$ cat src/rtl/fir_xifu_seq.sv
// FIR instruction sequencer: walks the packed tap registers word by word and
// lane by lane, drives the MAC datapath, then returns the accumulated result.
module fir_xifu_seq #(
    parameter int unsigned NB_REGS    = 4,
    parameter int unsigned DATA_WIDTH = 8,
    parameter int unsigned ID_WIDTH   = 4
) (
    input  logic                          clk_i,
    input  logic                          rst_ni,
    input  logic                          cmd_valid_i,
    output logic                          cmd_ready_o,
    input  logic [ID_WIDTH-1:0]           cmd_id_i,
    input  logic [4:0]                    cmd_rd_i,
    input  logic [$clog2(NB_REGS+1)-1:0]  cmd_nregs_i,
    input  logic                          kill_valid_i,
    input  logic [ID_WIDTH-1:0]           kill_id_i,
    output logic                          rf_re_o,
    output logic [$clog2(NB_REGS)-1:0]    rf_raddr_o,
    output logic                          mac_en_o,
    output logic                          mac_clr_o,
    output logic [$clog2(32/DATA_WIDTH)-1:0] mac_sel_o,
    input  logic [31:0]                   acc_i,
    output logic                          res_valid_o,
    input  logic                          res_ready_i,
    output logic [ID_WIDTH-1:0]           res_id_o,
    output logic [4:0]                    res_rd_o,
    output logic [31:0]                   res_data_o,
    output logic                          busy_o
);

    localparam int unsigned TPW = 32 / DATA_WIDTH;
    localparam int unsigned NW  = $clog2(NB_REGS + 1);
    localparam int unsigned AW  = $clog2(NB_REGS);
    localparam int unsigned SW  = $clog2(TPW);

    typedef enum logic [1:0] {
        IDLE  = 2'd0,
        RUN   = 2'd1,
        DRAIN = 2'd2,
        RESP  = 2'd3
    } state_e;

    state_e                state_q;
    logic [ID_WIDTH-1:0]   id_q;
    logic [4:0]            rd_q;
    logic [NW-1:0]         n_q;
    logic [AW-1:0]         w_q;
    logic [SW-1:0]         t_q;
    logic [31:0]           result_q;

    logic                  kill_hit;
    logic                  run_act;
    logic                  last_step;
    logic [NW-1:0]         n_clamp;

    // Requested register count clamped to the number of tap registers
    assign n_clamp = (cmd_nregs_i > NW'(NB_REGS)) ? NW'(NB_REGS) : cmd_nregs_i;

    // A kill only applies to the in-flight instruction it names
    assign kill_hit = kill_valid_i && (kill_id_i == id_q) && (state_q != IDLE);

    // Final lane of the final word in the RUN walk
    assign last_step = (NW'(w_q) == (n_q - NW'(1))) && (t_q == SW'(TPW - 1));

    // RUN step that actually issues (a kill suppresses it in the same cycle)
    assign run_act = (state_q == RUN) && !kill_hit;

    // Sequencer state, counters and latched instruction fields
    always_ff @(posedge clk_i or negedge rst_ni) begin
        if (!rst_ni) begin
            state_q  <= IDLE;
            id_q     <= '0;
            rd_q     <= '0;
            n_q      <= '0;
            w_q      <= '0;
            t_q      <= '0;
            result_q <= '0;
        end else begin
            case (state_q)
                IDLE: begin
                    if (cmd_valid_i) begin
                        id_q     <= cmd_id_i;
                        rd_q     <= cmd_rd_i;
                        n_q      <= n_clamp;
                        w_q      <= '0;
                        t_q      <= '0;
                        result_q <= '0;
                        state_q  <= (n_clamp == '0) ? RESP : RUN;
                    end
                end
                RUN: begin
                    if (kill_hit) begin
                        state_q <= IDLE;
                        w_q     <= '0;
                        t_q     <= '0;
                    end else if (last_step) begin
                        state_q <= DRAIN;
                        w_q     <= '0;
                        t_q     <= '0;
                    end else if (t_q == SW'(TPW - 1)) begin
                        t_q <= '0;
                        w_q <= w_q + AW'(1);
                    end else begin
                        t_q <= t_q + SW'(1);
                    end
                end
                DRAIN: begin
                    if (kill_hit) begin
                        state_q <= IDLE;
                    end else begin
                        result_q <= acc_i;
                        state_q  <= RESP;
                    end
                end
                RESP: begin
                    if (kill_hit || res_ready_i) begin
                        state_q <= IDLE;
                    end
                end
                default: state_q <= IDLE;
            endcase
        end
    end

    // Datapath controls decoded from the state and counter flops
    assign rf_re_o    = run_act;
    assign mac_en_o   = run_act;
    assign mac_clr_o  = run_act && (w_q == '0) && (t_q == '0);
    assign rf_raddr_o = (state_q == RUN) ? w_q : '0;
    assign mac_sel_o  = (state_q == RUN) ? t_q : '0;

    // Handshake and result outputs straight from the flops
    assign cmd_ready_o = (state_q == IDLE);
    assign busy_o      = (state_q != IDLE);
    assign res_valid_o = (state_q == RESP);
    assign res_id_o    = id_q;
    assign res_rd_o    = rd_q;
    assign res_data_o  = result_q;

endmodule
$ cat config.mk
export PLATFORM = asap7
export DESIGN_NAME = fir_xifu_seq
export DESIGN_NICKNAME = d
export VERILOG_FILES = /design/src/rtl/fir_xifu_seq.sv
export SDC_FILE = /design/constraint.sdc
export NUM_CORES = 1
export LEC_CHECK = 0
export ABC_AREA = 1
export BUFFER_PORTS_ARGS = -buffer_cell BUFx2_ASAP7_75t_R
export CAP_MARGIN = 25
export CORE_MARGIN = 1
export CORE_UTILIZATION = 50
export CORNER = BC
export DETAILED_ROUTE_END_ITERATION = 8
export PLACE_DENSITY = 0.78
export SLEW_MARGIN = 0
export SYNTH_ARGS = -nofsm -noshare
export SYNTH_HDL_FRONTEND = slang
export SYNTH_SLANG_ARGS = --single-unit
$ cat constraint.sdc
# times in ps, capacitances in fF
create_clock -name clk_i -period 250 [get_ports clk_i]
set_input_delay 37.5 -clock clk_i [delete_from_list [all_inputs] [get_ports clk_i]]
set_output_delay 37.5 -clock clk_i [all_outputs]
set_load 0.5 [all_outputs]
==> results.py, run 1 <==
metrics = {
    "clocking": {
        "clock_latency_ps": 42,
        "htreeDepth": 2,
        "max-clock-path-buffers": 2,
        "cts_buffers": 5,
        "clockRootBuffer": "BUFx2",
        "cts.clk_slew.worst_paths_ps": 32,
        "cts_sinks": 50,
        "cts_tree": "built",
        "cts_setup_buffers": 0,
        "cts-resized-gates": 0,
        "cts_hold_buf": 0,
    },
    "global_routing": {
        "grt_usage_pct": 7.71,
        "grt_pass1_vias": 2926,
        "grt_max_degree": 51,
        "grt-ovfl-total": 0,
        "grt_pass1_wl_um": 1350,
    },
    "place": {
        "portBuffers": 103,
        "dpl.hpwl_um": 641,
        "gp_congestion": 0.544,
    },
    "critical_path": {
        "end_kind": "output pin",
        "cp_data_required_time_ps": 213,
        "crit_type": "reg2out",
        "start_kind": "flop",
        "cpPeakStageDelay_ps": 54,
        "crit_arrival_ps": 203,
        "critPathSlowestCell": "DFFASRHQNx1",
        "cp_max_fo": 6,
        "cp_cell_sequence": "XNOR2x2, NOR2x2, INVx1, OAI21x1, NOR2x1, BUFx2",
    },
    "synth": {
        "synth_seq_cells": 50,
        "synthTopCellsByCount": "INVx1 (59), DFFASRHQNx1 (50), NAND2x1 (45), OAI21x1 (35), NAND3x1 (34)",
        "synth_top_flop_cell": "DFFASRHQNx1",
        "avgSynthCellArea_um2": 0.144,
        "synth_top_area_share_pct": 42.7,
        "ys_seq_area_share_pct": 42.7,
        "synth_most_common_cell": "INVx1",
        "synthArstFlopShare_pct": 100,
        "synth_top_area_cell": "DFFASRHQNx1",
        "syn_area_um2": 44.4,
        "yosysWarnings": 1,
        "yosys-top-cells-area": "DFFASRHQNx1 (43%), NAND3x1 (12%), OAI21x1 (9.2%)",
        "synth_cell_types": 25,
        "synthCells": 308,
    },
    "cells_and_area": {
        "synthToLayoutAreaGrowth_pct": 23.9,
        "utilization_pct": 63.8,
        "fillers": 499,
        "drive_gt1_share_pct": 29.5,
        "nets": 509,
        "num_antenna_cells": 0,
    },
    "routing": {
        "route.m3.wl_um": 376,
        "drt_iter0_markers": 108,
        "ant_nets": 0,
        "routed_via_density": 5.79,
        "m2Wirelength_um": 313,
        "m4_length_um": 96,
        "drt_pre_antenna_iters": 6,
        "post_drt_wl_per_cell_um": 1.58,
        "drc": 0,
        "wl_um": 824,
        "vias": 3029,
    },
    "status": {
        "status": "finished, final reports clean",
    },
    "sta": {
        "min_period_ps": 241,
        "finalSetupViolations": 0,
        "fmax_ghz": 4.15,
        "slew_violations": 0,
        "tns_ps": 0,
        "finalHoldViolCount": 0,
        "clock_skew_ps": 4.91,
        "tightest_slew_ps": 169,
        "slew_headroom_pct": 47.1,
        "min_period_over_period_pct": 96.3,
        "rsz0062_at_grt": "no",
    },
    "run": {
        "drv_cap": 0,
    },
    "floorplan": {
        "initial_utilization_pct": 51.5,
        "core_um2": 86.3,
        "die_area_um2": 130,
        "rows": 34,
        "ios": 104,
        "die_w_um": 11.4,
        "fp.dieH_um": 11.4,
    },
    "pwr": {
        "p_sw_share_pct": 45.0,
        "power_mw": 1.62,
        "switchingPower_uw": 728,
        "p_clk_share_pct": 8.3,
        "p_seq_share_pct": 32.6,
        "internal_power_uw": 888,
        "power_density_nw_per_um2": 29400,
        "p_comb_share_pct": 59.1,
        "leakagePower_nw": 27.2,
        "ir_drop_v": 0.00961,
    },
    "hold_path": {
        "hp-class": "in2reg",
    },
}
==> worst max-delay path: cells and delay by family, from the launching register on <==
family                    cells  cell delay [ps]
AOI/OAI and AO/OA             1               28
xor gates and xnor gates      1               31
buffers and inverters         2               24
DFF                           1               54
and+or+nand+nor               2               23
==> logic make-up after synthesis <==
group | after synthesis | share of synthesized area, %
xor+xnor | 8 | 2.89
compound gates | 52 | 13.1
buf+inv | 77 | 10.8
simple gates | 120 | 30.4
other cells | 1 | 0.0985
flops | 50 | 42.7
==> worst paths after layout <==
| path | from | to | slack [ps] | depth (start not counted) |
|---|---|---|---|---|
| worst max-delay path | res_id_o[2]$_DFFE_PN0P_ | mac_clr_o | 9 | 6 |
| worst min-delay path | cmd_id_i[2] | res_id_o[2]$_DFFE_PN0P_ | 5 | 2 |
| worst max register to register | state_q[1]$_DFFE_PN0P_ | res_data_o[15]$_DFFE_PN0P_ | 35 | 4 |
| worst min register to register | t_q[0]$_DFFE_PN0P_ | t_q[0]$_DFFE_PN0P_ | 40 | 1 |
| max in group asynchronous | rst_ni | res_data_o[13]$_DFFE_PN0P_ | 192 | 1 |
| min in group asynchronous | rst_ni | res_data_o[20]$_DFFE_PN0P_ | 24 | 1 |
==> flip-flops by register name (all words and copies together), names as in the netlist <==
register and flops:
state_q 2, w_q 2, res_data_o 32, res_id_o 4, n_q 3, res_rd_o 5, t_q 2
==> through the flow <==
step	hold slack (ps)	area, um^2	setup WS (ps)	instances
finish	4.96	55.0	9.26	523
detailed placement	40.1	54.5	44.3	517
CTS	4.95	55.0	8.75	523
floorplan	20.6	46.5	54.2	357
global route	2.05	55.0	1.78	523
global placement	38.8	54.5	49.1	517
==> metal layers <==
metal	global-route usage, %	up-vias	part of all wire, %
M7	0	-	0
M6	0	0	0
M5	2.58	0	4.6
M4	4.09	47	12
M3	14.3	186	46
M2	17.2	1607	38
M1	-	1189	-
==> cell type report <==
type                            instances  area (um^2)  area share, %
Inverter                               60         2.67           4.85
Timing Repair Buffer                  109         8.09           14.7
Tap cell                               68         1.98           3.60
Sequential cell                        50         19.0           34.4
Tie cell                               50         2.19           3.97
Multi-Input combinational cell        180         20.6           37.4
Clock buffer                            6        0.539          0.980
==> power by group through the flow <==
| stage | logic (mW) | registers (mW) | clock network (mW) |
|---|---|---|---|
| 2_1_floorplan | 0.820 | 0.521 | 0 |
| 3_3_place_gp | 0.953 | 0.534 | 0 |
| 3_5_place_dp | 0.962 | 0.536 | 0 |
| 4_1_cts | 0.965 | 0.528 | 0.137 |
| 5_1_grt | 1.00 | 0.534 | 0.145 |
| 6_report | 0.954 | 0.527 | 0.134 |
==> layout by cell type (no fill, tap or decap), drive strengths merged <==
cell type / Yosys / routed
NOR3: 2 / 2
AO22: 2 / 2
NOR2: 24 / 24
OA21: 1 / 1
OAI21: 35 / 35
NAND3: 34 / 34
XOR2: 3 / 3
AND2: 4 / 4
INV: 60 / 60
NAND2: 48 / 48
OR4: 2 / 2
AOI21: 5 / 5
AO21: 9 / 9
AND3: 6 / 6
XNOR2: 5 / 5
BUF: 17 / 115
TIEHI: 1 / 50
DFFASRHQN: 50 / 50
Power figures use the tool's default switching activity.
==> inputs of run 2 (changes only) <==
--- a/config.mk
+++ b/config.mk
@@ -8,11 +8,13 @@
 export ABC_AREA = 1
 export BUFFER_PORTS_ARGS = -buffer_cell BUFx2_ASAP7_75t_R
 export CAP_MARGIN = 25
+export CELL_PAD_IN_SITES_DETAIL_PLACEMENT = 1
+export CELL_PAD_IN_SITES_GLOBAL_PLACEMENT = 2
 export CORE_MARGIN = 1
-export CORE_UTILIZATION = 50
+export CORE_UTILIZATION = 31
 export CORNER = BC
 export DETAILED_ROUTE_END_ITERATION = 8
-export PLACE_DENSITY = 0.78
+export PLACE_DENSITY_LB_ADDON = 0.1
 export SLEW_MARGIN = 0
 export SYNTH_ARGS = -nofsm -noshare
 export SYNTH_HDL_FRONTEND = slang
==> constraint.sdc (replaced) <==
# times in ps, capacitances in fF
create_clock -name clk_i -period 210 [get_ports clk_i]
set_input_delay 31.5 -clock clk_i [delete_from_list [all_inputs] [get_ports clk_i]]
set_output_delay 31.5 -clock clk_i [all_outputs]
set_load 0.5 [all_outputs]
==> run 2 against run 1 <==
  * Register-to-register slack got worse by 23 ps
  * Flip-flop and latch count did not move
  * Global-route usage fell by 1.0 points
  * Combinational power rose by 39%
  * Highest routed layer unchanged
  * Routed wire length rose by 22%
  * Total power rose by 34%
  * Clock-buffer cell count rose by 1
  * Critical endpoint unchanged
  * Final area rose by 12%
  * Clock power rose by 66%
  * Non-clock buffer count rose by 70
  * Clock skew fell by 2.1 ps
==> results.py, run 2 (synthesis results as in run 1) <==
metrics = {
    "status": {
        "status": "finished, final reports clean",
    },
    "cells_and_area": {
        "drive_gt1_share_pct": 39.3,
        "multi_input_area_um2": 20.6,
        "synthToLayoutAreaGrowth_pct": 39.1,
        "largest_register_ffs": 32,
        "final_common_cell": "BUFx2",
        "utilization_pct": 43.6,
        "final_cell_mix": "BUFx2 (146), INVx1 (58), DFFASRHQNx1 (50), TIEHIx1 (50), NAND2x1 (45)",
        "final_cell_area_um2": 61.8,
        "regArea_um2": 19.0,
        "nets": 579,
        "fillers": 973,
        "num_antenna_cells": 0,
    },
    "global_routing": {
        "grt_pass1_vias": 3546,
        "grt_pass1_wl_um": 1650,
        "grt_max_degree": 33,
        "grt-ovfl-total": 0,
        "grt_usage_pct": 6.69,
    },
    "critical_path": {
        "end_kind": "output pin",
        "crit_arrival_ps": 173,
        "crit_type": "reg2out",
        "cp_max_fo": 3,
        "startpoint": "res_id_o[2]$_DFFE_PN0P_",
        "start_kind": "flop",
        "r2r_start": "res_id_o[2]$_DFFE_PN0P_",
        "cp_data_required_time_ps": 179,
    },
    "place": {
        "gp_congestion": 0.521,
        "dpl-instance-area_um2": 56.0,
        "dpl.hpwl_um": 740,
        "portBuffers": 103,
    },
    "sta": {
        "slew_headroom_pct": 69.2,
        "clock_skew_ps": 2.76,
        "rsz0062_at_grt": "yes",
        "tns_ps": 0,
        "finalHoldViolCount": 0,
        "tightest_slew_ps": 98.6,
        "fmax_ghz": 4.90,
        "min_period_ps": 204,
        "min_period_over_period_pct": 97.1,
        "slew_violations": 0,
        "finalSetupViolations": 0,
    },
    "pwr": {
        "leakagePower_nw": 32.2,
        "power_mw": 2.16,
        "ir_drop_v": 0.00675,
        "power_density_nw_per_um2": 35000,
    },
    "clocking": {
        "clock_latency_ps": 45,
        "cts_tree": "built",
        "htreeDepth": 2,
        "clockRootBuffer": "BUFx4",
        "max-clock-path-buffers": 2,
        "cts_buffers": 5,
        "cts.clk_slew.worst_paths_ps": 22,
        "cts_sinks": 50,
    },
    "floorplan": {
        "initial_utilization_pct": 31.3,
        "rows": 44,
        "core_um2": 142,
        "die_w_um": 14.0,
        "fp.dieH_um": 14.0,
        "die_area_um2": 195,
        "ios": 104,
    },
    "routing": {
        "routed_via_density": 5.37,
        "drt_pre_antenna_iters": 4,
        "drc": 0,
        "post_drt_wl_per_cell_um": 1.63,
        "wl_um": 1000,
        "vias": 3304,
        "drt_iter0_markers": 32,
        "ant_nets": 0,
    },
    "run": {
        "drv_cap": 0,
    },
    "hold_path": {
        "hp-class": "in2async",
    },
}
run 2: area by class of cell:
class / instances / share of cell area (%)
Multi-Input combinational cell: 180 / 33.3
Sequential cell: 50 / 30.7
Timing Repair Buffer: 179 / 22.4
Inverter: 60 / 4.34
Tap cell: 88 / 4.15
Tie cell: 50 / 3.54
Clock buffer: 7 / 1.32
Clock inverter: 1 / 0.165
run 2: timing repair:
item	4_1_cts	5_1_grt
gates resized for setup	1	4
setup buffers	7	9
hold endpoints to repair	56	0
pin swaps	4	2
hold buffers	45	0
setup endpoints to repair	3	19
run 2: per-stage QoR:
stage | hold slack, ps | instances | setup WS (ps)
2_1_floorplan | 14.6 | 357 | 14.2
3_3_place_gp | 39.4 | 546 | 11.1
3_5_place_dp | 39.4 | 546 | 9.30
4_1_cts | 6.63 | 606 | 0.820
5_1_grt | 6.19 | 615 | -2.42
6_report | 5.84 | 615 | 5.99
run 2: where the power goes:
part / switching [mW] / internal (mW)
registers: 0.0803 / 0.527
logic: 0.724 / 0.606
clock network: 0.123 / 0.0997
total: 0.927 / 1.23
run 2: metal layers:
metal  up-vias  wire [um]  share of wire, %  GRT usage, %
M1        1331          -                 -             -
M2        1759        382                38          13.7
M3         161        478                48          13.3
M4          53         95               9.5          3.15
M5           0         47               4.7          2.60
M6           0          0                 0             0
M7           -          0                 0             0
run 2: path summary, 6_finish.rpt:
path,slack (ps),cells after the start,end
setup / recovery,6,6,mac_clr_o
hold / removal,6,2,res_data_o[29]$_DFFE_PN0P_
setup reg to reg,12,8,res_data_o[21]$_DFFE_PN0P_
hold reg to reg,40,1,t_q[0]$_DFFE_PN0P_
max in group asynchronous,141,3,res_id_o[1]$_DFFE_PN0P_
min in group clk_i,8,3,res_rd_o[4]$_DFFE_PN0P_
run 2: critical path, cell delays in order, from the launching register on:
cell and delay (ps):
DFFASRHQNx1 47, XNOR2x2 29, NOR2x2 11, INVx2 6, OAI21x1 12, NOR2x1 9, BUFx3 13
==> inputs of run 3 (changes only) <==
--- a/config.mk
+++ b/config.mk
@@ -14,7 +14,7 @@
 export CORE_UTILIZATION = 31
 export CORNER = BC
 export DETAILED_ROUTE_END_ITERATION = 8
-export PLACE_DENSITY_LB_ADDON = 0.1
+export PLACE_DENSITY = 0.88
 export SLEW_MARGIN = 0
 export SYNTH_ARGS = -nofsm -noshare
 export SYNTH_HDL_FRONTEND = slang
==> run 3 against run 2 <==
  * Clock skew up 0.12 ps
  * Clock power shrank 16%
  * Setup slack worse by 3.7 ps
  * Utilization shrank 1.2 points
  * Clock-buffer cell count is the same
  * Via count down 1.1%
  * Hold slack worse by 4.5 ps
  * Sequential power up 2%
  * Non-clock buffer count shrank 23
  * Die area did not move
  * Final cell count fell by 3.7%
  * Routed wire length down 2.8%
  * Highest routed layer unchanged
==> results.py, run 3 (synthesis results as in run 1) <==
metrics = {
    "status": {
        "status": "finished, final reports clean",
    },
    "place": {
        "post-place-cells": 543,
        "dpl.hpwl_um": 743,
        "portBuffers": 103,
        "gp_congestion": 0.525,
    },
    "critical_path": {
        "path_depth": 6,
        "crit_arrival_ps": 176,
        "start_kind": "flop",
        "critPathBufInv": 2,
        "r2r_cells": 8,
        "r2r_start": "res_id_o[1]$_DFFE_PN0P_",
        "crit_end": "mac_clr_o",
        "worstReg2RegEnd": "res_data_o[16]$_DFFE_PN0P_",
        "cp_data_required_time_ps": 179,
        "cp_max_fo": 3,
        "end_kind": "output pin",
        "critPathSlowestCell": "DFFASRHQNx1",
        "r2r_slack_ps": 13,
        "cp_cell_sequence": "XNOR2x2, NOR2x2, INVx2, OAI21x1, NOR2x1, BUFx3",
        "cpPeakStageDelay_ps": 48,
        "crit_type": "reg2out",
        "startpoint": "res_id_o[2]$_DFFE_PN0P_",
        "cp_top_family": "flip-flops",
    },
    "cells_and_area": {
        "drive_gt1_share_pct": 36.5,
        "nets": 556,
        "synthToLayoutAreaGrowth_pct": 35.2,
        "largest_register_ffs": 32,
        "num_antenna_cells": 0,
        "final_common_cell": "BUFx2",
        "fin_cells": 592,
        "final_cell_mix": "BUFx2 (137), INVx1 (58), DFFASRHQNx1 (50), TIEHIx1 (50), NAND2x1 (45)",
    },
    "clocking": {
        "htreeDepth": 2,
        "clock_latency_ps": 44,
        "cts_tree": "built",
        "cts_buffers": 5,
        "max-clock-path-buffers": 2,
        "cts_sinks": 50,
        "cts.clk_slew.worst_paths_ps": 20,
        "clockRootBuffer": "BUFx4",
    },
    "sta": {
        "clock_skew_ps": 2.88,
        "min_period_ps": 208,
        "finalSetupViolations": 0,
        "slew_violations": 0,
        "tightest_slew_ps": 109,
        "min_period_over_period_pct": 98.9,
        "rsz0062_at_grt": "yes",
        "slew_headroom_pct": 66.0,
        "finalHoldViolCount": 0,
        "hold_slack_ps": 1.29,
        "fmax_ghz": 4.81,
    },
    "global_routing": {
        "grt-ovfl-total": 0,
        "grt_pass1_vias": 3402,
        "grt_max_degree": 34,
        "grt_usage_pct": 6.42,
        "grt_pass1_wl_um": 1610,
    },
    "routing": {
        "drt_iter0_markers": 48,
        "drc": 0,
        "ant_nets": 0,
        "post_drt_wl_per_cell_um": 1.65,
        "drt_pre_antenna_iters": 3,
        "m2Wirelength_um": 383,
        "routed_via_density": 5.52,
        "vias": 3269,
        "m4_length_um": 78,
        "wl_um": 976,
        "route.m3.wl_um": 471,
    },
    "pwr": {
        "ir_drop_v": 0.0107,
        "power_density_nw_per_um2": 34800,
        "leakagePower_nw": 31.1,
    },
    "floorplan": {
        "die_area_um2": 195,
        "die_w_um": 14.0,
        "fp.dieH_um": 14.0,
        "ios": 104,
        "initial_utilization_pct": 31.3,
        "rows": 44,
        "core_um2": 142,
    },
    "hold_path": {
        "min_delay_path_depth": 3,
        "hp-class": "in2reg",
    },
    "run": {
        "drv_cap": 0,
    },
}
-- run 3: cell types whose count changed in the layout (fill, tap and decap cells not counted), sizes merged --
cell / delta
BUF: -23
-- run 3: where the power goes --
group | switching (mW) | internal (mW)
clock | 0.115 | 0.0723
combinational | 0.710 | 0.575
sequential | 0.0895 | 0.527
total | 0.915 | 1.17
-- run 3: repair_timing --
action                                 4_1_cts  5_1_grt
gates cloned                                 0        0
resized for setup                            1        1
setup buffers                                7        1
hold buffers                                23       10
endpoints found under the hold margin       23       10
pin swaps                                    3        1
setup endpoints to repair                    3        3
-- run 3: worst min path at each step --
stage,start,to,slack (ps)
6_report,acc_i[20],res_data_o[20]$_DFFE_PN0P_,1
3_5_place_dp,t_q[0]$_DFFE_PN0P_,t_q[0]$_DFFE_PN0P_,40
3_3_place_gp,t_q[0]$_DFFE_PN0P_,t_q[0]$_DFFE_PN0P_,39
5_1_grt,acc_i[0],res_data_o[0]$_DFFE_PN0P_,0.08
4_1_cts,acc_i[28],res_data_o[28]$_DFFE_PN0P_,0.07
2_1_floorplan,rst_ni,n_q[0]$_DFFE_PN0P_,15
-- run 3: worst reg2reg max path: stages (launching register included) --
cell	delay [ps]
DFFASRHQNx1	47
XOR2x2	28
NAND2x2	10
NOR2x2	11
NAND2x2	14
NAND2x2	12
AND2x4	25
BUFx6f	24
OAI21x1	14
-- run 3: layer usage --
layer,part of all wire [%],global-route usage [%],up-vias
M2,39,13.4,1767
M4,8.0,2.74,56
M5,4.3,2.26,0
M3,48,12.9,161
M6,0,0,0
M1,-,-,1285
M7,0,0,-
-- run 3: through the flow --
stage | TNS (ps) | utilization (%) | setup slack (ps) | instance area (um^2) | power [mW]
after floorplan | 0 | - | 14.2 | 46.5 | 1.60
after global placement | 0 | 39.6 | 13.8 | 56.2 | 1.84
after detailed placement | 0 | 39.6 | 10.2 | 56.2 | 1.86
after CTS | 0 | 41.8 | 0.732 | 59.2 | 2.10
after global routing | -6.92 | 42.3 | -6.92 | 60.0 | 2.19
final | 0 | 42.3 | 2.25 | 60.0 | 2.09
-- run 3: area by class of cell --
| class | instances | area [um^2] |
|---|---|---|
| Inverter | 60 | 2.68 |
| Timing Repair Buffer | 156 | 12.3 |
| Tap cell | 88 | 2.57 |
| Multi-Input combinational cell | 180 | 20.6 |
| Clock inverter | 1 | 0.0729 |
| Clock buffer | 7 | 0.656 |
| Sequential cell | 50 | 19.0 |
| Tie cell | 50 | 2.19 |
| Fill cell | 938 | 81.7 |
